## src/rtl/gray_pkg.sv

```systemverilog
// Shared mode constants and Gray-code conversion helpers for the gray codec pipeline.
// Helpers work on MAX_W-bit words; callers zero-extend narrower words before calling.
package gray_pkg;

  localparam int MAX_W = 64;

  localparam logic MODE_B2G = 1'b0;
  localparam logic MODE_G2B = 1'b1;

  function automatic logic [MAX_W-1:0] bin2gray(input logic [MAX_W-1:0] b);
    return b ^ (b >> 1);
  endfunction

  // Resolves the prefix XOR for bits >= lo_base; bits below lo_base are returned raw.
  function automatic logic [MAX_W-1:0] gray2bin_hi(input logic [MAX_W-1:0] g,
                                                   input int lo_base);
    logic [MAX_W-1:0] r;
    logic acc;
    r   = '0;
    acc = 1'b0;
    for (int i = MAX_W - 1; i >= 0; i--) begin
      if (i >= lo_base) begin
        acc  = acc ^ g[i];
        r[i] = acc;
      end else begin
        r[i] = g[i];
      end
    end
    return r;
  endfunction

  // Finishes the bits below lo_base, seeded from the already-resolved bit lo_base.
  function automatic logic [MAX_W-1:0] gray2bin_lo(input logic [MAX_W-1:0] p,
                                                   input int lo_base);
    logic [MAX_W-1:0] r;
    logic acc;
    r   = '0;
    acc = 1'b0;
    for (int i = MAX_W - 1; i >= 0; i--) begin
      if (i < lo_base) begin
        acc  = acc ^ p[i];
        r[i] = acc;
      end else begin
        r[i] = p[i];
        acc  = p[i];
      end
    end
    return r;
  endfunction

  function automatic logic is_adjacent(input logic [MAX_W-1:0] a,
                                       input logic [MAX_W-1:0] b);
    logic [MAX_W-1:0] d;
    int cnt;
    d   = a ^ b;
    cnt = 0;
    for (int i = 0; i < MAX_W; i++) begin
      if (d[i]) cnt++;
    end
    return cnt == 1;
  endfunction

endpackage

```

## src/rtl/gray_pipe_slice.sv

```systemverilog
// Single-entry valid/ready register slice; full throughput when downstream is ready.
module gray_pipe_slice #(
  parameter int W = 6
) (
  input  logic         clk,
  input  logic         rst_n,
  input  logic         in_valid,
  output logic         in_ready,
  input  logic [W-1:0] in_data,
  output logic         out_valid,
  input  logic         out_ready,
  output logic [W-1:0] out_data
);

  assign in_ready = !out_valid || out_ready;

  // NOTE: sequential state uses non-blocking assignments so every register samples pre-edge values.
  always_ff @(posedge clk or negedge rst_n) begin
    if (!rst_n) begin
      out_valid <= 1'b0;
      out_data  <= '0;
    end else if (in_ready) begin
      out_valid <= in_valid;
      if (in_valid) out_data <= in_data;
    end
  end

endmodule

```

## src/rtl/gray_codec_pipe.sv

```systemverilog
// Two-stage streaming binary<->Gray converter with per-word mode and valid/ready handshake.
// Define GRAY_ADJ_CHECK_EN to flag Gray->binary inputs that are not adjacent to the previous one.
module gray_codec_pipe
  import gray_pkg::*;
#(
  parameter int WIDTH = 4,
  parameter int SPLIT = WIDTH / 2
) (
  input  logic             clk,
  input  logic             rst_n,
  input  logic             in_valid,
  output logic             in_ready,
  input  logic [WIDTH-1:0] in_data,
  input  logic             in_mode,
  output logic             out_valid,
  input  logic             out_ready,
  output logic [WIDTH-1:0] out_data,
  output logic             out_mode,
  output logic             out_err
);

  localparam int LO_BASE = WIDTH - SPLIT;
  localparam int SW      = WIDTH + 2;

  logic [WIDTH-1:0] s1_partial;
  logic             s1_err_d;
  logic [SW-1:0]    s1_q;
  logic             s1_valid;
  logic             s2_ready;
  logic [WIDTH-1:0] s2_result;
  logic [SW-1:0]    s2_q;
  logic             in_xfer;

  assign in_xfer = in_valid && in_ready;

  always_comb begin
    s1_partial = '0;
    if (in_mode == MODE_G2B) s1_partial = WIDTH'(gray2bin_hi(MAX_W'(in_data), LO_BASE));
    else                     s1_partial = WIDTH'(bin2gray(MAX_W'(in_data)));
  end

`ifdef GRAY_ADJ_CHECK_EN
  logic [WIDTH-1:0] prev_gray;
  logic             have_prev;

  // Only Gray->binary words update the history; the first one after reset has nothing to compare to.
  always_ff @(posedge clk or negedge rst_n) begin
    if (!rst_n) begin
      prev_gray <= '0;
      have_prev <= 1'b0;
    end else if (in_xfer && in_mode == MODE_G2B) begin
      prev_gray <= in_data;
      have_prev <= 1'b1;
    end
  end

  assign s1_err_d = (in_mode == MODE_G2B) && have_prev &&
                    !is_adjacent(MAX_W'(in_data), MAX_W'(prev_gray));
`else
  assign s1_err_d = 1'b0;
`endif

  gray_pipe_slice #(.W(SW)) u_s1 (
    .clk      (clk),
    .rst_n    (rst_n),
    .in_valid (in_valid),
    .in_ready (in_ready),
    .in_data  ({s1_err_d, in_mode, s1_partial}),
    .out_valid(s1_valid),
    .out_ready(s2_ready),
    .out_data (s1_q)
  );

  always_comb begin
    s2_result = s1_q[WIDTH-1:0];
    if (s1_q[WIDTH] == MODE_G2B) s2_result = WIDTH'(gray2bin_lo(MAX_W'(s1_q[WIDTH-1:0]), LO_BASE));
  end

  gray_pipe_slice #(.W(SW)) u_s2 (
    .clk      (clk),
    .rst_n    (rst_n),
    .in_valid (s1_valid),
    .in_ready (s2_ready),
    .in_data  ({s1_q[WIDTH+1], s1_q[WIDTH], s2_result}),
    .out_valid(out_valid),
    .out_ready(out_ready),
    .out_data (s2_q)
  );

  assign out_data = s2_q[WIDTH-1:0];
  assign out_mode = s2_q[WIDTH];
  assign out_err  = s2_q[WIDTH+1];

endmodule
```

## config.mk

```make
export PLATFORM = ihp-sg13g2
export DESIGN_NAME = gray_codec_pipe
export DESIGN_NICKNAME = d
export VERILOG_FILES = /design/src/rtl/gray_pkg.sv /design/src/rtl/gray_pipe_slice.sv /design/src/rtl/gray_codec_pipe.sv
export SDC_FILE = /design/constraint.sdc
export NUM_CORES = 1
export LEC_CHECK = 0
export BUFFER_PORTS_ARGS = -buffer_cell sg13g2_buf_2
export CAP_MARGIN = 20
export CELL_PAD_IN_SITES_DETAIL_PLACEMENT = 0
export CELL_PAD_IN_SITES_GLOBAL_PLACEMENT = 1
export CORE_AREA = 22 22 85 88
export DETAILED_ROUTE_END_ITERATION = 6
export DIE_AREA = 0 0 107 110
export GPL_ROUTABILITY_DRIVEN = 0
export PLACE_DENSITY_LB_ADDON = 0.1
export SLEW_MARGIN = 20
export SYNTH_ARGS = -nofsm -noshare
export SYNTH_HDL_FRONTEND = slang
export SYNTH_SLANG_ARGS = --single-unit
```

## constraint.sdc

```tcl
create_clock -name clk -period 2.1 [get_ports clk]
set_input_delay 0.21 -clock clk [delete_from_list [all_inputs] [get_ports clk]]
set_output_delay 0.21 -clock clk [all_outputs]
set_load 0.05 [all_outputs]
```

# == After elaboration in Yosys (flattened, before gate mapping) ==
# Index checks and enable logic that the tools add are counted.
# word_totals
in_bits,9
ff_bits,12
wordCells,16
output_inout_bits,8
# classes
bitwise,4
n_reduce_logical,6
muxes,2
# ops
cell,count
$mux 4,1
$reduce_and 2->1,2
$xor 4x3->4,1
$xor 1x1->1,3
$logic_not 1->1,2
$logic_or 1x1->1,2
$mux 2,1

# == Logic depth before layout (Yosys ltp) ==
# Gate-level depths: netlist (run 1).
# logic_depth
ltp_word,4
depth_mapped,4
depth_no_buf,4

# == Cells and area by module ==
# From an unflattened synthesis (run 1), not the netlist that was laid out.
# unflattened
hier_cells,43
hier_area_um2,1099.5
# modules_own_cells
module,instances,seq_area_each_um2,area_each_um2,cells_per_inst
gray_pipe_slice,2,342.9,486.3,16
gray_codec_pipe,1,0.0,127.0,11

# == Least setup slack after synthesis (run 1) ==
# Ideal clock, no wire load.
# synth_path
path_type,register to register
start,register u_s2.out_valid
end,register u_s1.out_data[4]
synth_period_minus_slack_ns,1.311
t_arrival_ns,1.189
stages_incl_launch_ff,4
path_slack_ns,0.789
path_buffers,0
setup_ns,0.122
required_time_ns,1.978
cell_sequence,dfrbpq_1 -> nand3b_1 -> nand2_2 -> mux2_1
# synth_between
elab_chain_cells,4
# synth_lines
item,line,source
start: declaration,gray_pipe_slice.sv:10,"output logic out_valid,"
start signal: assignment,gray_pipe_slice.sv:23,out_valid <= in_valid;
$logic_not 1->1,gray_pipe_slice.sv:15,assign in_ready = !out_valid || out_ready;
$logic_or 1x1->1 (2 in series),gray_pipe_slice.sv:15,
named net in_ready,gray_codec_pipe.sv:12,"output logic in_ready,"
$reduce_and 2->1 (no source line),-,
end signal: assignment,gray_pipe_slice.sv:24,if (in_valid) out_data <= in_data;
end: declaration,gray_pipe_slice.sv:12,output logic [W-1:0] out_data
# The timed path passes the listed nets, and every way through them passes these cells.
# A chain may end at the register's enable or synchronous reset.

# == Worst setup path in the final report (run 1) ==
# layout_path
start,register u_s1.out_valid
end,output in_ready
# layout_between
elab_chain_cells,2
# layout_lines
item,line
start: declaration,gray_pipe_slice.sv:10
start signal: assignment,gray_pipe_slice.sv:23
$logic_not 1->1,gray_pipe_slice.sv:15
$logic_or 1x1->1,gray_pipe_slice.sv:15
end: declaration,gray_codec_pipe.sv:12
# Every way passes these cells.

==> impl_metrics.env, run 1 <==
export IMPL_status="finished clean"
export IMPL_multi_input_area_um2=354
export IMPL_cp_arrival_ps=710
export IMPL_cts_buffers=3
export IMPL_drv_slew=0
export IMPL_drc=0
export IMPL_synth_comb_area_leader="simple AND/OR/NAND/NOR gates"
export IMPL_ff2ff_path_depth=3
export IMPL_core_area_um2=4040
export IMPL_placed_area_um2=1090
export IMPL_final_cell_mix="buf_2 (18), dfrbpq_1 (12), nand2_1 (7), mux2_1 (5), o21ai_1 (5)"
export IMPL_start_util_pct=23.7
export IMPL_p_seq_share_pct=64.6
export IMPL_die_w_um=107
export IMPL_fillCellCount=279
export IMPL_crit_path_end="in_ready"
export IMPL_drive_gt1_share_pct=31.7
export IMPL_grt_usage_pct=2.08
export IMPL_antenna_found_initial=0
export IMPL_setup_slack_ps=1180
export IMPL_clk_path_buf_depth=2
export IMPL_viasPerCell=5.13
export IMPL_wl_um=1620
export IMPL_worst_slew_pin_slew_ps=228
export IMPL_yosysWarningCount=1
export IMPL_p_per_area_nw_per_um2=521
export IMPL_timing_rr_start="u_s1.out_valid$_DFFE_PN0P_"
export IMPL_critical_path_max_fanout=3
export IMPL_antenna_cells=0
export IMPL_globalRoute_totalOverflow=0
export IMPL_syn_avg_cell_area_um2=21.2
export IMPL_grt_pass1_wl_um=2510
export IMPL_swShare_pct=25.0
export IMPL_die_area_um2=11800
export IMPL_synth_distinct_cells=12
export IMPL_netlist_area_um2=956
export IMPL_antenna_left=0
export IMPL_cts_htree_levels=1
export IMPL_rsz0062_at_grt="false"
export IMPL_nNetsFinal=74
export IMPL_timing_setup_tns_ps=0
export IMPL_synthSimpleGateAreaFrac_pct=13.7
export IMPL_setup_viol=0
export IMPL_max_cap_violations=0
export IMPL_hpwlAfterDp_um=1280
export IMPL_drt_pass1_iterations=2
export IMPL_hold_viol_final=0
export IMPL_synthMuxAreaShare_pct=9.49
export IMPL_skew_ps=0.611
export IMPL_cts_post_setup_buffers_inserted=0
export IMPL_final_cell_area_um2=1120
export IMPL_syn2layout_area_growth_pct=17.1
export IMPL_layout_commonest_cell="buf_2"
export IMPL_numPortBuffers=15
export IMPL_p_leak_nw=187
export IMPL_grt_pass1_vias=401
export IMPL_worstPathRequired_ps=1890
export IMPL_crit_type="reg2out"
export IMPL_wl_per_cell_um=25.6
export IMPL_min_path_type="in2reg"
export IMPL_syn_inst=45
export IMPL_grt_max_degree=9
export IMPL_synth_compound_area_share_pct=4.74
export IMPL_p_comb_share_pct=22.7
export IMPL_ir_drop_mv=1.56
export IMPL_drt_iter0_drc=13
export IMPL_slew_limit_headroom_pct=90.9
export IMPL_rrSetupSlack_ps=1310
export IMPL_cts_hold_buf=0
export IMPL_worstSetupStartpoint="u_s1.out_valid$_DFFE_PN0P_"
export IMPL_intPower_uw=437
export IMPL_fin_crit_ps=922
export IMPL_io_pins=17
export IMPL_well_tap_count=0
export IMPL_post_route_util_pct=27.7
export IMPL_fmax_mhz=1080
export IMPL_vias=323
export IMPL_drv_fanout=0
export IMPL_register_area_um2=588
export IMPL_synth_xor_xnor_area_share_pct=9.11
export IMPL_ys_seq_area_share_pct=61.5
export IMPL_clockPowerShare_pct=12.7
export IMPL_clock_latency_ps=160
export IMPL_worstSetupStartpointType="register"
export IMPL_post_cts_resized=0
export IMPL_p_sw_uw=146
export IMPL_clkTransAtPathRegs_ps=70
export IMPL_syn_nets=54
export IMPL_cts_tree="built"
export IMPL_fin_crit_sh_pct=43.9
export IMPL_die_h_um=110
export IMPL_clkSinkCount=12
export IMPL_fp_row_count=17
export IMPL_root_buffer="buf_2"
export IMPL_timing_rr_end="u_s1.out_data[4]$_DFFE_PN0P_"
export IMPL_synth_seq_cells=12
export IMPL_pre_cts_ws_ps=1220
export IMPL_setup_worst_path_end_class="output pin"
-- cells by family after synthesis --
family                 after synthesis
AND/OR/NAND/NOR                     15
flip-flops                          12
XOR/XNOR                             6
AO/OA/AOI/OAI                        5
multiplexers                         5
buffers and inverters                1
other                                1
-- per-layer routing --
metal   global-route usage, %  wire (um)  vias up
Metal1                      -          -      192
Metal2                   4.49        735      131
Metal3                   3.85        879        0
Metal4                      0          0        0
Metal5                      0          0        -
-- how the worst min path moves through the flow --
stage	startpoint	to	slack (ps)	cells past startpoint
final	in_valid	u_s1.out_valid$_DFFE_PN0P_	210	2
after global routing	in_valid	u_s1.out_valid$_DFFE_PN0P_	210	2
after CTS	in_valid	u_s1.out_valid$_DFFE_PN0P_	200	2
after detailed placement	u_s2.out_data[1]$_DFFE_PN0P_	u_s2.out_data[1]$_DFFE_PN0P_	280	2
after global placement	u_s2.out_data[1]$_DFFE_PN0P_	u_s2.out_data[1]$_DFFE_PN0P_	270	2
after floorplan	u_s1.out_data[0]$_DFFE_PN0P_	u_s1.out_data[0]$_DFFE_PN0P_	270	2
-- Yosys cell counts --
cell type	instances	share of area, %
mux2_1	5	9.5
nand2b_1	3	2.8
buf_1	1	0.76
nand2_1	7	5.3
nand3b_1	1	1.3
nor2b_1	2	1.9
dfrbpq_1	12	61
tielo	1	0.76
xnor2_1	3	4.6
xor2_1	3	4.6
nand2_2	2	2.3
o21ai_1	5	4.7
-- layout make-up --
cell class | instances | area share, %
sequential | 12 | 52.5
clock buffer | 3 | 2.43
multi-input combinational | 31 | 31.6
timing repair buffer | 16 | 12.8
tie | 1 | 0.648
-- through the flow --
step | total power [mW] | hold WS, ps | instances
finish | 0.583 | 209 | 63
global route | 0.604 | 214 | 63
CTS | 0.590 | 200 | 63
detailed placement | 0.517 | 280 | 60
global placement | 0.518 | 273 | 60
floorplan | 0.474 | 272 | 45
-- critical path, cell delays in order (launching register included) --
cell and delay [ps]:
dfrbpq_1 210, nand3b_1 150, buf_2 180
-- power groups by stage --
stage / registers (mW) / logic (mW) / clock network [mW]
final: 0.377 / 0.132 / 0.0738
after global routing: 0.380 / 0.142 / 0.0817
after CTS: 0.378 / 0.135 / 0.0777
after detailed placement: 0.383 / 0.134 / 0
after global placement: 0.384 / 0.134 / 0
after floorplan: 0.428 / 0.0462 / 0
-- registers in the layout (all words and copies together) (netlist names) --
name / count
u_s1.out_data: 5
u_s2.out_data: 5
u_s1.out_valid: 1
u_s2.out_valid: 1
Power figures use the tool's default switching activity.
==> inputs of run 2 (changes only) <==
clock period = 0.95 ns   (was 2.1 ns; I/O delays follow)
==> impl_metrics.env, run 2 (synthesis gave the netlist of run 1 again) <==
export IMPL_status="finished clean"
export IMPL_vias=340
export IMPL_syn2layout_area_growth_pct=18.0
export IMPL_hold_viol_final=0
export IMPL_viasPerCell=5.31
export IMPL_min_delay_start="in_valid"
export IMPL_reg_largest_list="u_s1.out_data (5), u_s2.out_data (5)"
export IMPL_total_power_mw=1.31
export IMPL_timing_setup_tns_ps=0
export IMPL_worstPathRequired_ps=850
export IMPL_cts_htree_levels=1
export IMPL_cts_buffers=3
export IMPL_cp_arrival_ps=710
export IMPL_timing_rr_start="u_s1.out_valid$_DFFE_PN0P_"
export IMPL_fin_cells=64
export IMPL_wl_um=1670
export IMPL_clock_latency_ps=170
export IMPL_grt_max_degree=9
export IMPL_min_path_type="in2reg"
export IMPL_p_per_area_nw_per_um2=1160
export IMPL_clkTransAtPathRegs_ps=70
export IMPL_grt_pass1_vias=397
export IMPL_skew_ps=5.60
export IMPL_fin_crit_ps=808
export IMPL_worstSetupStartpointType="register"
export IMPL_drt_pass1_iterations=2
export IMPL_start_util_pct=23.7
export IMPL_clk_path_buf_depth=2
export IMPL_wl_per_cell_um=26.0
export IMPL_fin_crit_sh_pct=85.0
export IMPL_well_tap_count=0
export IMPL_max_cap_violations=0
export IMPL_globalRoute_totalOverflow=0
export IMPL_rsz0062_at_grt="false"
export IMPL_nNetsFinal=74
export IMPL_die_w_um=107
export IMPL_drv_slew=0
export IMPL_p_leak_nw=185
export IMPL_grt_pass1_wl_um=2710
export IMPL_layout_commonest_cell="buf_2"
export IMPL_rrSetupSlack_ps=170
export IMPL_crit_type="reg2out"
export IMPL_post_cts_resized=0
export IMPL_ff2ff_path_depth=3
export IMPL_final_cell_mix="buf_2 (18), dfrbpq_1 (11), nand2_1 (7), mux2_1 (5), o21ai_1 (5)"
export IMPL_cts_post_setup_buffers_inserted=0
export IMPL_critical_path_max_fanout=3
export IMPL_hpwlAfterDp_um=1330
export IMPL_core_area_um2=4040
export IMPL_setup_worst_path_end_class="output pin"
export IMPL_whs_ps=95.2
export IMPL_die_h_um=110
export IMPL_fillCellCount=281
export IMPL_placed_cells=60
export IMPL_numPortBuffers=15
export IMPL_fp_row_count=17
export IMPL_cts_hold_buf=0
export IMPL_drive_gt1_share_pct=32.8
export IMPL_worst_slew_pin_slew_ps=146
export IMPL_io_pins=17
export IMPL_holdPathEnd="u_s1.out_valid$_DFFE_PN0P_"
export IMPL_antenna_cells=0
export IMPL_drv_fanout=0
export IMPL_hold_depth=2
export IMPL_setup_viol=0
export IMPL_fmax_mhz=1240
export IMPL_antenna_found_initial=0
export IMPL_die_area_um2=11800
export IMPL_cts_tree="built"
export IMPL_clkSinkCount=12
export IMPL_timing_rr_end="u_s1.out_data[3]$_DFFE_PN0P_"
export IMPL_grt_usage_pct=2.20
export IMPL_antenna_left=0
export IMPL_drt_iter0_drc=2
export IMPL_ir_drop_mv=4.62
export IMPL_slew_limit_headroom_pct=94.2
export IMPL_drc=0
export IMPL_root_buffer="buf_2"
## run 2: area by class of cell
class	instances	area, um^2	share of cell area (%)
clock buffer	4	34.5	3.05
tie	1	7.26	0.643
sequential	12	590	52.3
multi-input combinational	31	354	31.4
timing repair buffer	16	143	12.7
## run 2: where the power goes
part	internal (mW)	switching [mW]
registers	0.796	0.0377
logic	0.107	0.184
clock network	0.0751	0.107
## run 2: through the flow
step	instance area, um^2	worst slack (ps)	utilization, %
after floorplan	958	-233	-
after global placement	1090	190	27.1
final	1130	142	27.9
after CTS	1130	122	27.9
after detailed placement	1090	181	27.1
after global routing	1130	46.8	27.9
## run 2: how the worst max path moves through the flow
stage	start	to	slack, ps	depth (start not counted)
2_1_floorplan	u_s2.out_valid$_DFFE_PN0P_	u_s1.out_data[4]$_DFFE_PN0P_	-230	3
3_3_place_gp	u_s1.out_valid$_DFFE_PN0P_	u_s1.out_data[4]$_DFFE_PN0P_	190	3
3_5_place_dp	u_s1.out_valid$_DFFE_PN0P_	u_s1.out_data[3]$_DFFE_PN0P_	180	3
4_1_cts	u_s1.out_valid$_DFFE_PN0P_	in_ready	120	2
5_1_grt	u_s1.out_valid$_DFFE_PN0P_	in_ready	50	2
6_report	u_s1.out_valid$_DFFE_PN0P_	in_ready	140	2
## run 2: per-layer routing
| metal | global-route usage (%) | up-vias | wire [um] |
|---|---|---|---|
| Metal1 | - | 192 | - |
| Metal2 | 4.90 | 148 | 741 |
| Metal3 | 3.98 | 0 | 924 |
| Metal4 | 0 | 0 | 0 |
| Metal5 | 0 | - | 0 |
## run 2: critical path: stages (launching register included)
cell,delay (ps)
dfrbpq_1,220
nand3b_1,150
buf_2,180
